$ cat src/rtl/decode_pkg.sv
// Shared decode definitions: opcodes, writeback-select encodings, the
// sequencer state type and the bundle of one-bit micro-op controls.
package decode_pkg;

  // Major opcodes, taken from ir[15:12]
  localparam logic [3:0] OP_ADD = 4'b0000;
  localparam logic [3:0] OP_ADI = 4'b0001;
  localparam logic [3:0] OP_NDU = 4'b0010;
  localparam logic [3:0] OP_LHI = 4'b0011;
  localparam logic [3:0] OP_LW  = 4'b0100;
  localparam logic [3:0] OP_SW  = 4'b0101;
  localparam logic [3:0] OP_LM  = 4'b0110;
  localparam logic [3:0] OP_SM  = 4'b0111;
  localparam logic [3:0] OP_JAL = 4'b1000;
  localparam logic [3:0] OP_JLR = 4'b1001;
  localparam logic [3:0] OP_BEQ = 4'b1100;

  // Source of the value written to the destination register
  typedef enum logic [1:0] {
    WB_MEM = 2'd0,
    WB_ALU = 2'd1,
    WB_IMM = 2'd2,
    WB_PC  = 2'd3
  } mreg_wb_e;

  // Source of the value written to R7 (the program counter)
  typedef enum logic [2:0] {
    R7_NONE   = 3'd0,
    R7_MEM    = 3'd1,
    R7_BRANCH = 3'd2,
    R7_ALU    = 3'd3,
    R7_REG    = 3'd4
  } mr7wb_e;

  // IDLE accepts instructions; SEQ walks the remaining LM/SM register list
  typedef enum logic {
    IDLE = 1'b0,
    SEQ  = 1'b1
  } state_e;

  // Per-micro-op control bundle; wmem is active-low (1 = no memory write)
  typedef struct packed {
    logic     mex1;
    logic     mex2;
    logic     alu_ctrl;
    logic     wmem;
    logic     mmem_r;
    logic     mmem_w;
    logic     mmem_data;
    mreg_wb_e mreg_wb;
    mr7wb_e   mr7wb;
  } ctrl_t;

  // Harmless bubble: no register, memory or R7 side effects
  localparam ctrl_t CTRL_NOP = '{
    mex1:      1'b0,
    mex2:      1'b0,
    alu_ctrl:  1'b0,
    wmem:      1'b1,
    mmem_r:    1'b0,
    mmem_w:    1'b0,
    mmem_data: 1'b0,
    mreg_wb:   WB_MEM,
    mr7wb:     R7_NONE
  };

  // True for the load/store-multiple opcodes that expand into micro-ops
  function automatic logic is_multi(input logic [3:0] op);
    return (op == OP_LM) || (op == OP_SM);
  endfunction

endpackage

$ cat src/rtl/prio_enc.sv
// Lowest-set-bit encoder: returns the index of the least significant
// asserted request and whether any request was asserted at all.
module prio_enc #(
  parameter int N     = 8,
  parameter int IDX_W = $clog2(N)
) (
  input  logic [N-1:0]     req,
  output logic [IDX_W-1:0] idx,
  output logic             found
);

  // Scan from the top down so the lowest set bit wins the last assignment
  always_comb begin
    // NOTE: defaults first so every path assigns every output; no latches.
    idx   = '0;
    found = 1'b0;
    for (int i = N - 1; i >= 0; i--) begin
      if (req[i]) begin
        idx   = IDX_W'(i);
        found = 1'b1;
      end
    end
  end

endmodule

$ cat src/rtl/decode_seq.sv
// Decode stage with LM/SM micro-op sequencer. Single-micro-op instructions
// appear on the registered outputs one cycle after acceptance; LM/SM are
// expanded into one micro-op per set bit of the register list, lowest first.
module decode_seq
  import decode_pkg::*;
#(
  parameter  int DATA_W = 16,
  parameter  int NREG   = 8,
  localparam int RA_W   = $clog2(NREG)
) (
  input  logic              clk,
  input  logic              reset,
  input  logic              in_valid,
  output logic              in_ready,
  input  logic [DATA_W-1:0] ir,
  input  logic [DATA_W-1:0] pc,
  input  logic              flush,
  output logic              out_valid,
  input  logic              out_ready,
  output logic [DATA_W-1:0] out_ir,
  output logic [DATA_W-1:0] out_pc,
  output logic [DATA_W-1:0] pc_imm,
  output logic [DATA_W-1:0] sext_imm6,
  output logic [DATA_W-1:0] imm970,
  output logic [RA_W-1:0]   ra1,
  output logic [RA_W-1:0]   ra2,
  output logic [RA_W-1:0]   wa,
  output logic              mex1,
  output logic              mex2,
  output logic              alu_ctrl,
  output logic              wmem,
  output logic              mmem_r,
  output logic              mmem_w,
  output logic              mmem_data,
  output logic [1:0]        mreg_wb,
  output logic [2:0]        mr7wb,
  output logic              uop_first,
  output logic              uop_last,
  output logic [RA_W-1:0]   uop_idx
);

  localparam logic [RA_W-1:0] REG_R7 = RA_W'(7);

  state_e          state;
  logic [NREG-1:0] list_q;
  ctrl_t           ctrl_q;

  logic            load;
  logic [DATA_W-1:0] src_ir;
  logic [3:0]      op;
  logic [RA_W-1:0] f_a, f_b, f_c;

  logic [NREG-1:0] enc_req;
  logic [RA_W-1:0] enc_idx;
  logic            enc_found;
  logic [NREG-1:0] one_hot;
  logic [NREG-1:0] list_rest;
  logic            more;

  ctrl_t           nx_ctrl;
  logic [RA_W-1:0] nx_ra1, nx_ra2, nx_wa;

  logic [DATA_W-1:0] sext6, sext9, nx_pc_imm, nx_imm970;

  // The output register may advance when empty or being drained downstream
  assign load     = !out_valid || out_ready;
  assign in_ready = (state == IDLE) && load && !flush && !reset;

  prio_enc #(
    .N     (NREG),
    .IDX_W (RA_W)
  ) u_prio_enc (
    .req   (enc_req),
    .idx   (enc_idx),
    .found (enc_found)
  );

  // Select the instruction being decoded and the list feeding the encoder:
  // during SEQ the originating instruction is held in out_ir
  always_comb begin
    src_ir  = (state == SEQ) ? out_ir : ir;
    op      = src_ir[15:12];
    f_a     = RA_W'(src_ir[11:9]);
    f_b     = RA_W'(src_ir[8:6]);
    f_c     = RA_W'(src_ir[5:3]);
    enc_req = '0;
    if (state == SEQ) begin
      enc_req = list_q;
    end else if (is_multi(op)) begin
      enc_req = src_ir[NREG-1:0];
    end
    one_hot   = {{(NREG-1){1'b0}}, 1'b1} << enc_idx;
    list_rest = enc_req & ~one_hot;
    more      = enc_found && (list_rest != '0);
  end

  // Decode the next micro-op's register addresses and control bundle
  always_comb begin
    nx_ctrl = CTRL_NOP;
    nx_ra1  = '0;
    nx_ra2  = '0;
    nx_wa   = '0;
    case (op)
      OP_ADD, OP_NDU: begin
        nx_ra1           = f_a;
        nx_ra2           = f_b;
        nx_wa            = f_c;
        nx_ctrl.alu_ctrl = (op == OP_NDU);
        nx_ctrl.mreg_wb  = WB_ALU;
        nx_ctrl.mr7wb    = (f_c == REG_R7) ? R7_ALU : R7_NONE;
      end
      OP_ADI: begin
        nx_ra1          = f_a;
        nx_wa           = f_b;
        nx_ctrl.mex2    = 1'b1;
        nx_ctrl.mreg_wb = WB_ALU;
        nx_ctrl.mr7wb   = (f_b == REG_R7) ? R7_ALU : R7_NONE;
      end
      OP_LHI: begin
        nx_wa           = f_a;
        nx_ctrl.mreg_wb = WB_IMM;
      end
      OP_LW: begin
        nx_ra2          = f_b;
        nx_wa           = f_a;
        nx_ctrl.mex1    = 1'b1;
        nx_ctrl.mmem_r  = 1'b1;
        nx_ctrl.mreg_wb = WB_MEM;
        nx_ctrl.mr7wb   = (f_a == REG_R7) ? R7_MEM : R7_NONE;
      end
      OP_SW: begin
        nx_ra1         = f_a;
        nx_ra2         = f_b;
        nx_ctrl.mex1   = 1'b1;
        nx_ctrl.wmem   = 1'b0;
        nx_ctrl.mmem_w = 1'b1;
      end
      OP_LM: begin
        if (enc_found) begin
          nx_ra1          = f_a;
          nx_wa           = enc_idx;
          nx_ctrl.mmem_r  = 1'b1;
          nx_ctrl.mreg_wb = WB_MEM;
          nx_ctrl.mr7wb   = (enc_idx == REG_R7) ? R7_MEM : R7_NONE;
        end
      end
      OP_SM: begin
        if (enc_found) begin
          nx_ra1            = f_a;
          nx_ra2            = enc_idx;
          nx_ctrl.wmem      = 1'b0;
          nx_ctrl.mmem_w    = 1'b1;
          nx_ctrl.mmem_data = 1'b1;
        end
      end
      OP_BEQ: begin
        nx_ra1        = f_a;
        nx_ra2        = f_b;
        nx_ctrl.mr7wb = R7_BRANCH;
      end
      OP_JAL: begin
        nx_wa           = f_a;
        nx_ctrl.mreg_wb = WB_PC;
        nx_ctrl.mr7wb   = R7_BRANCH;
      end
      OP_JLR: begin
        nx_ra2          = f_b;
        nx_wa           = f_a;
        nx_ctrl.mreg_wb = WB_PC;
        nx_ctrl.mr7wb   = R7_REG;
      end
      default: ;
    endcase
  end

  // Immediates only matter on acceptance, so they are built from the input ir
  always_comb begin
    sext6     = {{(DATA_W-6){ir[5]}}, ir[5:0]};
    sext9     = {{(DATA_W-9){ir[8]}}, ir[8:0]};
    nx_imm970 = {ir[8:0], {(DATA_W-9){1'b0}}};
    nx_pc_imm = pc + ((ir[15:12] == OP_JAL) ? sext9 : sext6);
  end

  // Sequencer state and output register; flush outranks accept and SEQ
  always_ff @(posedge clk) begin
    // NOTE: non-blocking assignments so every register samples pre-edge values.
    if (reset) begin
      state     <= IDLE;
      list_q    <= '0;
      out_valid <= 1'b0;
      out_ir    <= '0;
      out_pc    <= '0;
      pc_imm    <= '0;
      sext_imm6 <= '0;
      imm970    <= '0;
      ra1       <= '0;
      ra2       <= '0;
      wa        <= '0;
      ctrl_q    <= CTRL_NOP;
      uop_first <= 1'b0;
      uop_last  <= 1'b0;
      uop_idx   <= '0;
    end else if (flush) begin
      state     <= IDLE;
      list_q    <= '0;
      out_valid <= 1'b0;
    end else if (load) begin
      if (state == SEQ) begin
        ra1       <= nx_ra1;
        ra2       <= nx_ra2;
        wa        <= nx_wa;
        ctrl_q    <= nx_ctrl;
        uop_first <= 1'b0;
        uop_last  <= !more;
        uop_idx   <= uop_idx + RA_W'(1);
        list_q    <= list_rest;
        out_valid <= 1'b1;
        if (!more) begin
          state <= IDLE;
        end
      end else if (in_valid) begin
        out_ir    <= ir;
        out_pc    <= pc;
        pc_imm    <= nx_pc_imm;
        sext_imm6 <= sext6;
        imm970    <= nx_imm970;
        ra1       <= nx_ra1;
        ra2       <= nx_ra2;
        wa        <= nx_wa;
        ctrl_q    <= nx_ctrl;
        uop_first <= 1'b1;
        uop_last  <= !more;
        uop_idx   <= '0;
        out_valid <= 1'b1;
        if (more) begin
          state  <= SEQ;
          list_q <= list_rest;
        end
      end else begin
        out_valid <= 1'b0;
      end
    end
  end

  assign mex1      = ctrl_q.mex1;
  assign mex2      = ctrl_q.mex2;
  assign alu_ctrl  = ctrl_q.alu_ctrl;
  assign wmem      = ctrl_q.wmem;
  assign mmem_r    = ctrl_q.mmem_r;
  assign mmem_w    = ctrl_q.mmem_w;
  assign mmem_data = ctrl_q.mmem_data;
  assign mreg_wb   = ctrl_q.mreg_wb;
  assign mr7wb     = ctrl_q.mr7wb;

endmodule

$ cat config.mk
export PLATFORM = ihp-sg13g2
export DESIGN_NAME = decode_seq
export DESIGN_NICKNAME = d
export VERILOG_FILES = /design/src/rtl/decode_pkg.sv /design/src/rtl/prio_enc.sv /design/src/rtl/decode_seq.sv
export SDC_FILE = /design/constraint.sdc
export NUM_CORES = 1
export LEC_CHECK = 0
export BUFFER_PORTS_ARGS = -buffer_cell sg13g2_buf_2
export CAP_MARGIN = 0
export CORE_MARGIN = 20
export CORE_UTILIZATION = 40
export DETAILED_ROUTE_END_ITERATION = 10
export PLACE_DENSITY = 0.66
export SKIP_LAST_GASP = 1
export SLEW_MARGIN = 20
export SYNTH_ARGS = -nofsm -noshare
export SYNTH_HDL_FRONTEND = slang
export SYNTH_SLANG_ARGS = --single-unit
$ cat constraint.sdc
create_clock -name clk -period 2.6 [get_ports clk]
set_input_delay 0.52 -clock clk [delete_from_list [all_inputs] [get_ports clk]]
set_output_delay 0.52 -clock clk [all_outputs]
set_load 0.01 [all_outputs]
== Word-level counts from Yosys, hierarchy flattened ==
Cells that the tools add are included.

* Logic and storage cells: 136
* Output and inout bits: 108
* Register bits after elaboration: 99
* Bits of input ports: 37

* Reductions and logical operators: 27
* Add/subtract/negate cells: 2
* Bitwise operators: 4
* Mux-type cells: 64
* Shifts and indexed selects: 1
* Equal/unequal tests: 15

{| class="wikitable"
|+ Operators with widths
! cell !! number
|-
| two-way mux 3 bit || 18
|-
| two-way mux 8 bit || 5
|-
| two-way mux 16 bit || 2
|-
| two-way mux 1 bit || 26
|-
| two-way mux 12 bit || 2
|-
| case mux 3 bit (6 select lines) || 1
|-
| adder 16 bit || 1
|-
| == test 4 x 3 -> 1 bit, second input constant || 4
|-
| == test 4 bit, second input constant || 4
|-
| == test 3 bit, second input constant || 4
|-
| case mux 3 bit (2 select lines) || 2
|-
| case mux 3 bit (4 select lines) || 1
|-
| OR reduction 2 bit || 6
|-
| AND 8 bit || 1
|-
| == test 4 x 2 -> 1 bit, second input constant || 2
|-
| NOT 8 bit || 1
|-
| case mux 2 bit (4 select lines) || 1
|-
| nonzero test 8 bit || 1
|-
| left shift 1 x 3 -> 8 bit, first input constant || 1
|-
| two-way mux 2 bit || 3
|-
| case mux 1 bit (2 select lines) || 3
|-
| AND reduction 3 bit || 2
|-
| OR reduction 6 bit || 1
|-
| OR reduction 5 bit || 1
|-
| 11 further kinds || 20
|}

== Longest topological paths before layout ==
Gate-level depths: netlist (run 1).

* Depth in word-level cells: 21
* Depth in mapped cells: 12

== By module ==
Synthesis (run 1) repeated with hierarchy kept, for this count alone.

* Cells, all modules: 676
* Area, all modules: 9601.5 µm²

{| class="wikitable"
|+ Modules (own cells, without submodules)
! module !! cells each !! seq. area each (µm²) !! area each (µm²) !! times used
|-
| decode_seq || 660 || 4115.1 || 9447.2 || 1
|-
| prio_enc || 16 || 0.0 || 154.2 || 1
|}

== Worst setup path before layout (run 1) ==
No wires, ideal clock.

* Kind: input -> register
* Start point: input ir[0]
* End point: register pc_imm[15]
* Setup time: 0.119 ns
* Data required time: 2.481 ns
* Stages: 10
* Arrival time: 1.812 ns
* Setup slack: 0.669 ns
* Path buffers: 1
* Path through: buf_8 -> a22oi_1 -> o21ai_1 -> a21oi_2 -> a221oi_1 -> a21o_2 -> a21oi_2 -> mux2_1 -> mux2_1 -> a21o_1

* Cells in the longest elaborated chain, start to end: 2

{| class="wikitable"
|+ Ends and longest elaborated chain
! element !! line !! text
|-
| from (decl) || decode_seq.sv:15 || <nowiki>input logic [DATA_W-1:0] ir,</nowiki>
|-
| two-way mux 16 bit || decode_seq.sv:181 || <nowiki>nx_pc_imm = pc + ((ir[15:12] == OP_JAL) ? sext9 : sext6);</nowiki>
|-
| adder 16 bit || decode_seq.sv:181 ||
|-
| to (signal assigned) || decode_seq.sv:224 || <nowiki>pc_imm <= nx_pc_imm;</nowiki>
|-
| to (decl) || decode_seq.sv:22 || <nowiki>output logic [DATA_W-1:0] pc_imm,</nowiki>
|}

Every way passes these cells.
A chain may end at the register's enable or synchronous reset.

== Worst setup path after layout (run 1) ==
* Start point: register state
* End point: register list_q[5]

* Cells in the longest elaborated chain, start to end: 20
* Elaborated cells on any way between the ends: 33

{| class="wikitable"
|+ Ends and longest elaborated chain
! element !! line !! text
|-
| from (decl) || decode_seq.sv:44 || <nowiki>state_e state;</nowiki>
|-
| from (signal assigned) || decode_seq.sv:188 || <nowiki>state <= IDLE;</nowiki>
|-
| from (signal assigned) || decode_seq.sv:204 || <nowiki>state <= IDLE;</nowiki>
|-
| from (signal assigned) || decode_seq.sv:219 || <nowiki>state <= IDLE;</nowiki>
|-
| two-way mux 16 bit || decode_seq.sv:81 || <nowiki>src_ir = (state == SEQ) ? out_ir : ir;</nowiki>
|-
| == test 4 x 3 -> 1 bit || decode_pkg.sv:69 || <nowiki>return (op == OP_LM) || (op == OP_SM);</nowiki>
|-
| logical OR 1 bit || decode_pkg.sv:69 ||
|-
| two-way mux 8 bit || decode_seq.sv:89 || <nowiki>end else if (is_multi(op)) begin</nowiki>
|-
| two-way mux 8 bit || decode_seq.sv:87 || <nowiki>if (state == SEQ) begin</nowiki>
|-
| two-way mux 3 bit (8 in a row) || prio_enc.sv:18 || <nowiki>if (req[i]) begin</nowiki>
|-
| left shift 1 x 3 -> 8 bit || decode_seq.sv:92 || <nowiki>one_hot = {{(NREG-1){1'b0}}, 1'b1} << enc_idx;</nowiki>
|-
| NOT 8 bit || decode_seq.sv:93 || <nowiki>list_rest = enc_req & ~one_hot;</nowiki>
|-
| AND 8 bit || decode_seq.sv:93 ||
|-
| nonzero test 8 bit || decode_seq.sv:94 || <nowiki>more = enc_found && (list_rest != '0);</nowiki>
|-
| logical AND 1 bit || decode_seq.sv:94 ||
|-
| nonzero test 2 bit (no source line) || -- ||
|-
| AND reduction 3 bit (no source line) || -- ||
|-
| to (signal assigned) || decode_seq.sv:216 || <nowiki>list_q <= list_rest;</nowiki>
|-
| to (signal assigned) || decode_seq.sv:237 || <nowiki>list_q <= list_rest;</nowiki>
|-
| to (decl) || decode_seq.sv:45 || <nowiki>logic [NREG-1:0] list_q;</nowiki>
|}

Several ways; a longest one is shown, not always the timed one. The select of a mux whose other input is x is not followed.

==> results.ini, run 1 <==
[logic_synthesis]
synth_top_cells_by_count=dfrbpq_1, buf_1, inv_1
synth.cell_area_um2=9190
ys.flop_type=dfrbpq_1
yosys.area.top_type_share=0.443
synth.distinct_cells=38
yosysWarnings=1
synth.yosys.seq_area_share=0.443
yosysTopAreaCell=dfrbpq_1
synth-seq-cells=83
synth_cells=624
yosys-top-cells-area=dfrbpq_1, a22oi_1, buf_1
syn_avg_cell_area_um2=14.7
yosysMostFrequentCell=dfrbpq_1

[worst_hold_path]
hold_depth=2
min_path_type=register to register
hold_path_end=pc_imm[9]
hold_path.startpoint=pc_imm[9]

[placed_design]
dpl.hpwl_mm=18.3
place_ws_ns=0.327
port_buffers=137
place_congestion=0.572

[setup_path]
cp_data_required_time_ns=2.78
path_common_cell=o21ai_1
critical_path_cell_count=10
critPathCaptureType=register
worstPathCellList=buf_1 > nand2b_1 > o21ai_1 > a221oi_1 > nand3_1 > nor3_2 > o21ai_1 > a21oi_2 > nor2_2 > mux2_1
slowest_stage=a221oi_1
r2r-start=state
path_max_fanout=7
critPathKind=register to register
critPathLaunchType=register
cp_top_family=compound AO/OA/AOI/OAI gates
r2r_slack_ns=0.52
r2r_cells=10
cp_slowest_stage_delay_ns=0.35
r2r_end=list_q[5]
path_buf_inv=1
critPathArrivalTime_ns=2.27

[global_routing]
grt_use_metal2=0.218
use_metal4=0
grt_pass1_wl_mm=33.7
grt-ovfl-total=0
grt_pass1_vias=4782
grt_usage=0.0821
busiest_layer=Metal2
grt_max_degree=17
grt_util_metal3=0.122
antenna_found_initial=0

[timing]
worst_pin_slew_ns=0.465
drv_slew=0
relSlewSlack=0.815
whs_ns=0.285
setup_viol=0
period_share=0.801
max_freq_ghz=0.480
fin_worst_skew_ns=0.00460
setup_tns_ns=0
min_period_ns=2.08
finalHoldViolCount=0
grt_setup_unrepaired=no
drv_fanout=1
worst_slack_ns=0.517

[clock_tree]
cts-buffers-inserted=17
htree_levels=4
cts_hold_buf=0
ctsResizeCount=0
worstSkewPairLatency_ns=0.30
cts_tree=built
clkTransAtPathRegs_ns=0.03
cts_root_buf=buf_8
post-cts-setup-buffer-count=0
cts_sinks=83
cts_max_path_buffers=2

[power]
vdd.ir_drop.worst_uv=11500
p_leak_uw=0.727
netSwitchingPower_uw=678
switching_share=0.191
combPwrFrac=0.104
internal_power_uw=2880
p_clk_frac=0.385
powerDensity_nw_per_um2=306
pwr-share-seq=0.511

[drt]
vias=4808
wl_per_cell_um=26.3
drc=0
drt_iter0_markers=236
drt_first_pass_iters=4
viasPerCell=5.68
postRouteAntennaNets=0
drt-total-wl_mm=22.2

[floorplan]
tapCellCount=0
initial_core_util=0.412
core_area_um2=22300
die_x_um=192
num_rows=39
ios=145
fp.dieH_um=192
dieArea_um2=36700

[final_layout]
layout-drive-gt1-share=0.204
post-route-util=0.522
area_delta_synth_final_pct=26.5
fillers=1303
num-nets-final=872
diodes=0

[outcome]
violations=max-fanout violations
status=finished, violations left

[run]
maxCapViolCount=0

-- per-stage QoR --
stage               cell area (um^2)  std cells  total power [uW]
finish                         11600        846              3560
global placement               10800        816              2190
global route                   11600        846              3670
detailed placement             10800        816              2200
CTS                            11600        846              3580
floorplan                       9830        712              2060
-- worst max path at each step --
stage / start / to
after floorplan: ir[0] / pc_imm[15]
after global placement: ir[15] / list_q[5]
after detailed placement: ir[15] / list_q[5]
after CTS: state / list_q[5]
after global routing: state / list_q[5]
final: state / list_q[5]
-- worst register-to-register path: cells and delay by family (launching register included) --
kind | cells | stage delay [ns]
buffers and inverters | 1 | 0.18
muxes | 1 | 0.14
and+or+nand+nor | 4 | 0.62
DFF | 1 | 0.24
AOI/OAI and AO/OA | 4 | 0.77
-- cell usage in the layout (no fill, tap or decap), types with 21 or more instances in the layout --
master and instances:
and2_1 21, inv_1 64, tiehi 83, dfrbpq_1 83, a22oi_1 50, o21ai_1 41, nand2_1 47, nor2_1 45
buf_1 38, a21oi_1 34, buf_2 140
-- power groups by stage --
stage	clock, uW	sequential [uW]	combinational (uW)
floorplan	0	1840	225
global placement	0	1830	362
detailed placement	0	1830	367
CTS	1400	1820	369
global route	1440	1820	409
finish	1370	1820	371
-- area by class of cell --
cell class / count / area [um^2] / share of cell area
multi-input combinational: 413 / 4240 / 0.365
clock inverter: 13 / 70.8 / 0.00609
sequential: 83 / 4070 / 0.350
inverter: 51 / 278 / 0.0239
clock buffer: 17 / 749 / 0.0644
tie: 90 / 653 / 0.0562
timing repair buffer: 179 / 1570 / 0.135
-- sequential cells by signal, summed over array words and instances (netlist names), 2 cells and up --
signal,count
uop_idx,3
out_ir,16
mreg_wb,2
pc_imm,16
wa,3
out_pc,16
mr7wb,3
list_q,7
ra2,3
ra1,3
-- metal layers --
layer	routed length, um	up-vias
Metal5	0	-
Metal4	759	0
Metal3	9250	134
Metal2	12200	2158
Metal1	-	2516
-- cell families (layout without fill, tap and decap cells) --
kind of cell    Yosys count  count (layout)  share of synthesized area
simple gates            214             214                      0.208
compound gates          159             159                      0.184
buf+inv                 126             260                     0.0944
flops                    83              83                      0.443
xor+xnor                 23              23                     0.0363
mux                      17              17                     0.0338
other cells               2              90                    0.00158
Note: power is estimated with default switching activity, not from simulation.
==> inputs of run 2 (changes only) <==
PLACE_DENSITY = 0.69   (was 0.66)
clock period = 1.8 ns   (was 2.6 ns; I/O delays follow)
==> run 2 against run 1 <==
The run still ends with max-fanout violations unresolved. Final area up 5.0%. Clock power up 44%. Highest routed layer unchanged. Wire length fell by 0.32%. Via count is 2.7% higher. Global-route usage fell by 0.062 points. Critical endpoint is now list_q[7]. Critical path depth increased by 1.
==> results.ini, run 2 (synthesis results as in run 1) <==
[outcome]
status=finished, violations left  ; unchanged
violations=max-fanout violations  ; unchanged

[clock_tree]
cts_tree=built  ; unchanged
cts_hold_buf=0  ; unchanged
cts_root_buf=buf_8  ; unchanged
clkTransAtPathRegs_ns=0.03  ; about the same
htree_levels=4  ; unchanged
cts_max_path_buffers=2  ; unchanged
worstSkewPairLatency_ns=0.30  ; about the same
cts_sinks=83  ; unchanged
cts-buffers-inserted=17  ; unchanged

[setup_path]
cp_slowest_stage_delay_ns=0.21  ; was 0.35 ns
slowest_stage=or4_1  ; was a221oi_1
r2r-start=state  ; unchanged
critPathArrivalTime_ns=1.84  ; was 2.27 ns
critPathKind=primary input to register  ; was register to register
worstPathCellList=buf_2 > nand3b_1 > buf_1 > or4_1 > nand3b_1 > a21o_1 > a21oi_1 > a21oi_1 > a21oi_2 > or4_1 > a21oi_1  ; was buf_1 > nand2b_1 > o21ai_1 > a221oi_1 > nand3_1 > nor3_2 > o21ai_1 > a21oi_2 > nor2_2 > mux2_1
path_max_fanout=7  ; unchanged
critPathCaptureType=register  ; unchanged
cp_data_required_time_ns=1.97  ; was 2.78 ns
critPathLaunch=ir[15]  ; was state
path_common_cell=a21oi_1  ; was o21ai_1
path_buf_inv=2  ; was 1
critPathLaunchType=primary input  ; was register
cp_top_family=simple AND/OR/NAND/NOR gates  ; was compound AO/OA/AOI/OAI gates

[floorplan]
fp.dieH_um=192  ; unchanged
tapCellCount=0  ; unchanged
num_rows=39  ; unchanged
core_area_um2=22300  ; unchanged
ios=145  ; unchanged
die_x_um=192  ; unchanged
dieArea_um2=36700  ; unchanged
initial_core_util=0.412  ; unchanged

[timing]
period_share=0.930
setup_viol=0  ; unchanged
fin_worst_skew_ns=0.00766  ; was 0.00460 ns
grt_setup_unrepaired=no  ; unchanged
drv_slew=0  ; unchanged
drv_fanout=1  ; unchanged
max_freq_ghz=0.597
finalHoldViolCount=0  ; unchanged
worst_slack_ns=0.126  ; was 0.517 ns
relSlewSlack=0.854  ; was 0.815
min_period_ns=1.67
worst_pin_slew_ns=0.367  ; was 0.465 ns

[final_layout]
layout-drive-gt1-share=0.203  ; was 0.204
diodes=0  ; unchanged
area_delta_synth_final_pct=32.9  ; was 26.5%
final_cell_mix=buf_2, buf_1, tiehi, dfrbpq_1, inv_1  ; was buf_2, dfrbpq_1, tiehi, inv_1, a22oi_1
top_regs=out_ir (16), out_pc (16), pc_imm (16)  ; unchanged
layout_commonest_cell=buf_2  ; unchanged
num-nets-final=943  ; was 872

[global_routing]
antenna_found_initial=0  ; unchanged
grt-ovfl-total=0  ; unchanged
grt_max_degree=17  ; unchanged
grt_pass1_vias=4989  ; was 4782
grt_pass1_wl_mm=33.7  ; about the same
grt_usage=0.0815  ; was 0.0821

[drt]
postRouteAntennaNets=0  ; unchanged
wl_per_cell_um=24.1  ; was 26.3 um
viasPerCell=5.39  ; was 5.68
vias=4940  ; was 4808
wl_metal3_mm=9.35  ; was 9.25 mm
drt-total-wl_mm=22.1  ; was 22.2 mm
drt_iter0_markers=188  ; was 236
drc=0  ; unchanged
drt_first_pass_iters=4  ; unchanged
wl_metal4_um=589  ; was 759 um
wl_metal2_mm=12.2  ; unchanged

[placed_design]
place_congestion=0.564  ; was 0.572
place_ws_ns=-0.146  ; was 0.327 ns
port_buffers=137  ; unchanged
dpl.hpwl_mm=18.5  ; was 18.3 mm

[worst_hold_path]
hold_path.startpoint=ir[11]  ; was pc_imm[9]
min_path_type=primary input to register  ; was register to register

[power]
powerDensity_nw_per_um2=423  ; was 306 nW/um^2
vdd.ir_drop.worst_uv=8730  ; was 11500 uV
p_leak_uw=0.694  ; was 0.727 uW
p_total_uw=5170  ; was 3560 uW

[run]
maxCapViolCount=0  ; unchanged

run 2: cell types whose count changed in the layout (fill, tap and decap cells not counted):
cell / before / now
buf_1: 38 / 97
dfrbpq_2: 0 / 1
buf_4: 0 / 3
dfrbpq_1: 83 / 82
buf_2: 140 / 147
buf_8: 2 / 4
run 2: final cells by class:
| cell class | instances | area, um^2 |
|---|---|---|
| clock buffer | 17 | 749 |
| clock inverter | 13 | 70.8 |
| fill | 1301 | 10100 |
| inverter | 51 | 278 |
| multi-input combinational | 413 | 4240 |
| sequential | 83 | 4070 |
| tie | 90 | 653 |
| timing repair buffer | 250 | 2150 |
run 2: path summary, 6_finish.rpt:
check,to,slack (ns),depth (start not counted)
worst min register to register,pc_imm[14],0.28,2
worst max-delay path,list_q[7],0.13,11
worst max register to register,list_q[5],0.13,11
worst min-delay path,out_ir[11],0.27,3
run 2: through the flow:
stage,TNS [ns],instance area (um^2),std cells,hold slack (ns),util
6_report,0,12200,917,0.269,0.548
4_1_cts,0,12200,914,0.249,0.547
3_3_place_gp,-0.848,11400,884,0.274,0.510
2_1_floorplan,0,9830,712,0.272,-
5_1_grt,0,12200,917,0.250,0.548
3_5_place_dp,-1.54,11400,884,0.276,0.510
run 2: timing repair:
item / CTS / global route
endpoints found under the setup margin: 0 / 21
setup buffers: 0 / 3
resized for setup: 0 / 2
run 2: worst min-delay path: cells and delay by family:
| kind | cells | cell delay, ns |
|---|---|---|
| buf+inv | 2 | 0.09 |
| compound gates | 1 | 0.07 |
run 2: metal layers:
layer / track usage / vias to the layer above / part of all wire
Metal3: 0.128 / 109 / 0.42
Metal2: 0.207 / 2176 / 0.55
Metal5: 0 / - / 0
Metal1: - / 2655 / -
Metal4: 0 / 0 / 0.027
run 2: power by group:
part	total, uW	internal (uW)	switching (uW)
clock	1970	1350	614
combinational	575	243	332
sequential	2630	2590	30.9
==> inputs of run 3 (changes only) <==
CELL_PAD_IN_SITES_DETAIL_PLACEMENT = 0   (was unset)
CELL_PAD_IN_SITES_GLOBAL_PLACEMENT = 2   (was unset)
CORE_UTILIZATION = 31   (was 40)
PLACE_DENSITY = 0.82   (was 0.69)
==> run 3 against run 2 <==
Fmax down 2.8%. Die area up 23%. Clock skew down 0.0046 ns. Critical endpoint is now list_q[5]. Count of clock-buffer cells in the layout unchanged. The flow still finishes with violations (max-fanout violations). Core utilization down 12 points. Cell count up 0.98%. Via count up 3.3%.
==> results.ini, run 3 (synthesis results as in run 1) <==
[setup_path]
cp_slowest_stage_delay_ns=0.36  ; was 0.21 ns
critPathKind=register to register  ; was primary input to register
worstPathCellList=buf_4 > a221oi_1 > nand3_1 > nor3_2 > o21ai_1 > a21oi_2 > nor2_2 > mux2_1  ; was buf_2 > nand3b_1 > buf_1 > or4_1 > nand3b_1 > a21o_1 > a21oi_1 > a21oi_1 > a21oi_2 > or4_1 > a21oi_1
slowest_stage=a221oi_1  ; was or4_1
critPathLaunchType=register  ; was primary input
critPathCaptureType=register  ; unchanged
path_max_fanout=7  ; unchanged
critPathArrivalTime_ns=1.90  ; was 1.84 ns
cp_top_family=compound AO/OA/AOI/OAI gates  ; was simple AND/OR/NAND/NOR gates
cp_data_required_time_ns=1.98  ; was 1.97 ns
critical_path_cell_count=8  ; was 11
r2r_cells=8  ; was 11
path_buf_inv=1  ; was 2

[final_layout]
num-nets-final=952  ; was 943
layout_commonest_cell=buf_2  ; unchanged
diodes=0  ; unchanged
fillers=1821  ; was 1301
area_delta_synth_final_pct=33.2  ; was 32.9%
final_cell_mix=buf_2, buf_1, tiehi, dfrbpq_1, inv_1  ; unchanged
final_area_um2=12200  ; about the same
top_regs=out_ir (16), out_pc (16), pc_imm (16)  ; unchanged
layout-drive-gt1-share=0.199  ; was 0.203
final_cells=926  ; was 917

[global_routing]
grt-ovfl-total=0  ; unchanged
grt_pass1_wl_mm=35.9  ; was 33.7 mm
antenna_found_initial=0  ; unchanged
grt_pass1_vias=5206  ; was 4989
grt_usage=0.0707  ; was 0.0815
grt_max_degree=17  ; unchanged

[floorplan]
tapCellCount=0  ; unchanged
die_x_um=212  ; was 192 um
core_area_um2=28600  ; was 22300 um^2
dieArea_um2=45000  ; was 36700 um^2
num_rows=44  ; was 39
initial_core_util=0.322  ; was 0.412
fp.dieH_um=212  ; was 192 um
ios=145  ; unchanged

[drt]
drt-total-wl_mm=24.0  ; was 22.1 mm
postRouteAntennaNets=0  ; unchanged
wl_per_cell_um=26.0  ; was 24.1 um
drc=0  ; unchanged
drt_iter0_markers=286  ; was 188
vias=5101  ; was 4940
drt_first_pass_iters=4  ; unchanged
viasPerCell=5.51  ; was 5.39

[outcome]
violations=max-fanout violations  ; unchanged
status=finished, violations left  ; unchanged

[placed_design]
dpl.hpwl_mm=20.0  ; was 18.5 mm
place_congestion=0.558  ; was 0.564
place_ws_ns=-0.196  ; was -0.146 ns
port_buffers=137  ; unchanged
placed_area_um2=11400  ; about the same
placed_cells=895  ; was 884

[timing]
whs_ns=0.267  ; was 0.269 ns
period_share=0.957  ; was 0.930
relSlewSlack=0.840  ; was 0.854
fin_worst_skew_ns=0.00308  ; was 0.00766 ns
drv_slew=0  ; unchanged
worst_pin_slew_ns=0.401  ; was 0.367 ns
worst_slack_ns=0.0768  ; was 0.126 ns
min_period_ns=1.72  ; was 1.67 ns
drv_fanout=1  ; unchanged
max_freq_ghz=0.580  ; was 0.597 GHz
setup_viol=0  ; unchanged
finalHoldViolCount=0  ; unchanged

[clock_tree]
cts_sinks=83  ; unchanged
htree_levels=4  ; unchanged
clkTransAtPathRegs_ns=0.03  ; about the same
cts-buffers-inserted=17  ; unchanged
cts_max_path_buffers=2  ; unchanged
cts_hold_buf=0  ; unchanged
worstSkewPairLatency_ns=0.30  ; about the same
cts_tree=built  ; unchanged
cts_root_buf=buf_8  ; unchanged

[worst_hold_path]
min_path_type=primary input to register  ; unchanged
hold_depth=3  ; unchanged

[power]
powerDensity_nw_per_um2=424  ; was 423 nW/um^2
p_leak_uw=1.08  ; was 0.694 uW
p_total_uw=5200  ; was 5170 uW
vdd.ir_drop.worst_uv=8400  ; was 8730 uV

[run]
maxCapViolCount=0  ; unchanged

-- run 3: timing repair --
| item | CTS | global route |
|---|---|---|
| resized for setup | 1 | 4 |
| pin swaps | 0 | 2 |
| setup endpoints to repair | 1 | 23 |
| setup buffers | 0 | 1 |
-- run 3: final cells by class --
type / instances / area, um^2 / area share
sequential: 83 / 4070 / 0.332
multi-input combinational: 413 / 4240 / 0.347
clock buffer: 17 / 749 / 0.0612
clock inverter: 13 / 70.8 / 0.00578
inverter: 51 / 278 / 0.0227
tie: 90 / 653 / 0.0533
timing repair buffer: 259 / 2180 / 0.178
-- run 3: final timing paths --
check	start	endpoint	slack [ns]
worst min-delay path	in_valid	state	0.27
worst min register to register	pc_imm[11]	pc_imm[11]	0.28
worst max-delay path	state	list_q[5]	0.08
worst max register to register	state	list_q[5]	0.08
-- run 3: tightest hold or removal path, stage by stage --
cell	delay, ns
buf_2	0.07
nand2_1	0.04
a221oi_1	0.05
-- run 3: through the flow --
step	setup TNS, ns	utilization
2_1_floorplan	0	-
3_3_place_gp	-1.28	0.399
3_5_place_dp	-2.39	0.399
4_1_cts	0	0.428
5_1_grt	-0.110	0.428
6_report	0	0.428
-- run 3: routing by layer --
metal   track usage  part of all wire  wire length, um
Metal5            0                 0                0
Metal2        0.173              0.52            12400
Metal4      0.00227             0.038              918
Metal3        0.114              0.44            10700
-- run 3: report_power, final --
part           switching, uW  internal (uW)  total [uW]
Sequential              33.1           2590        2630
Combinational            335            243         579
Clock                    637           1350        1990
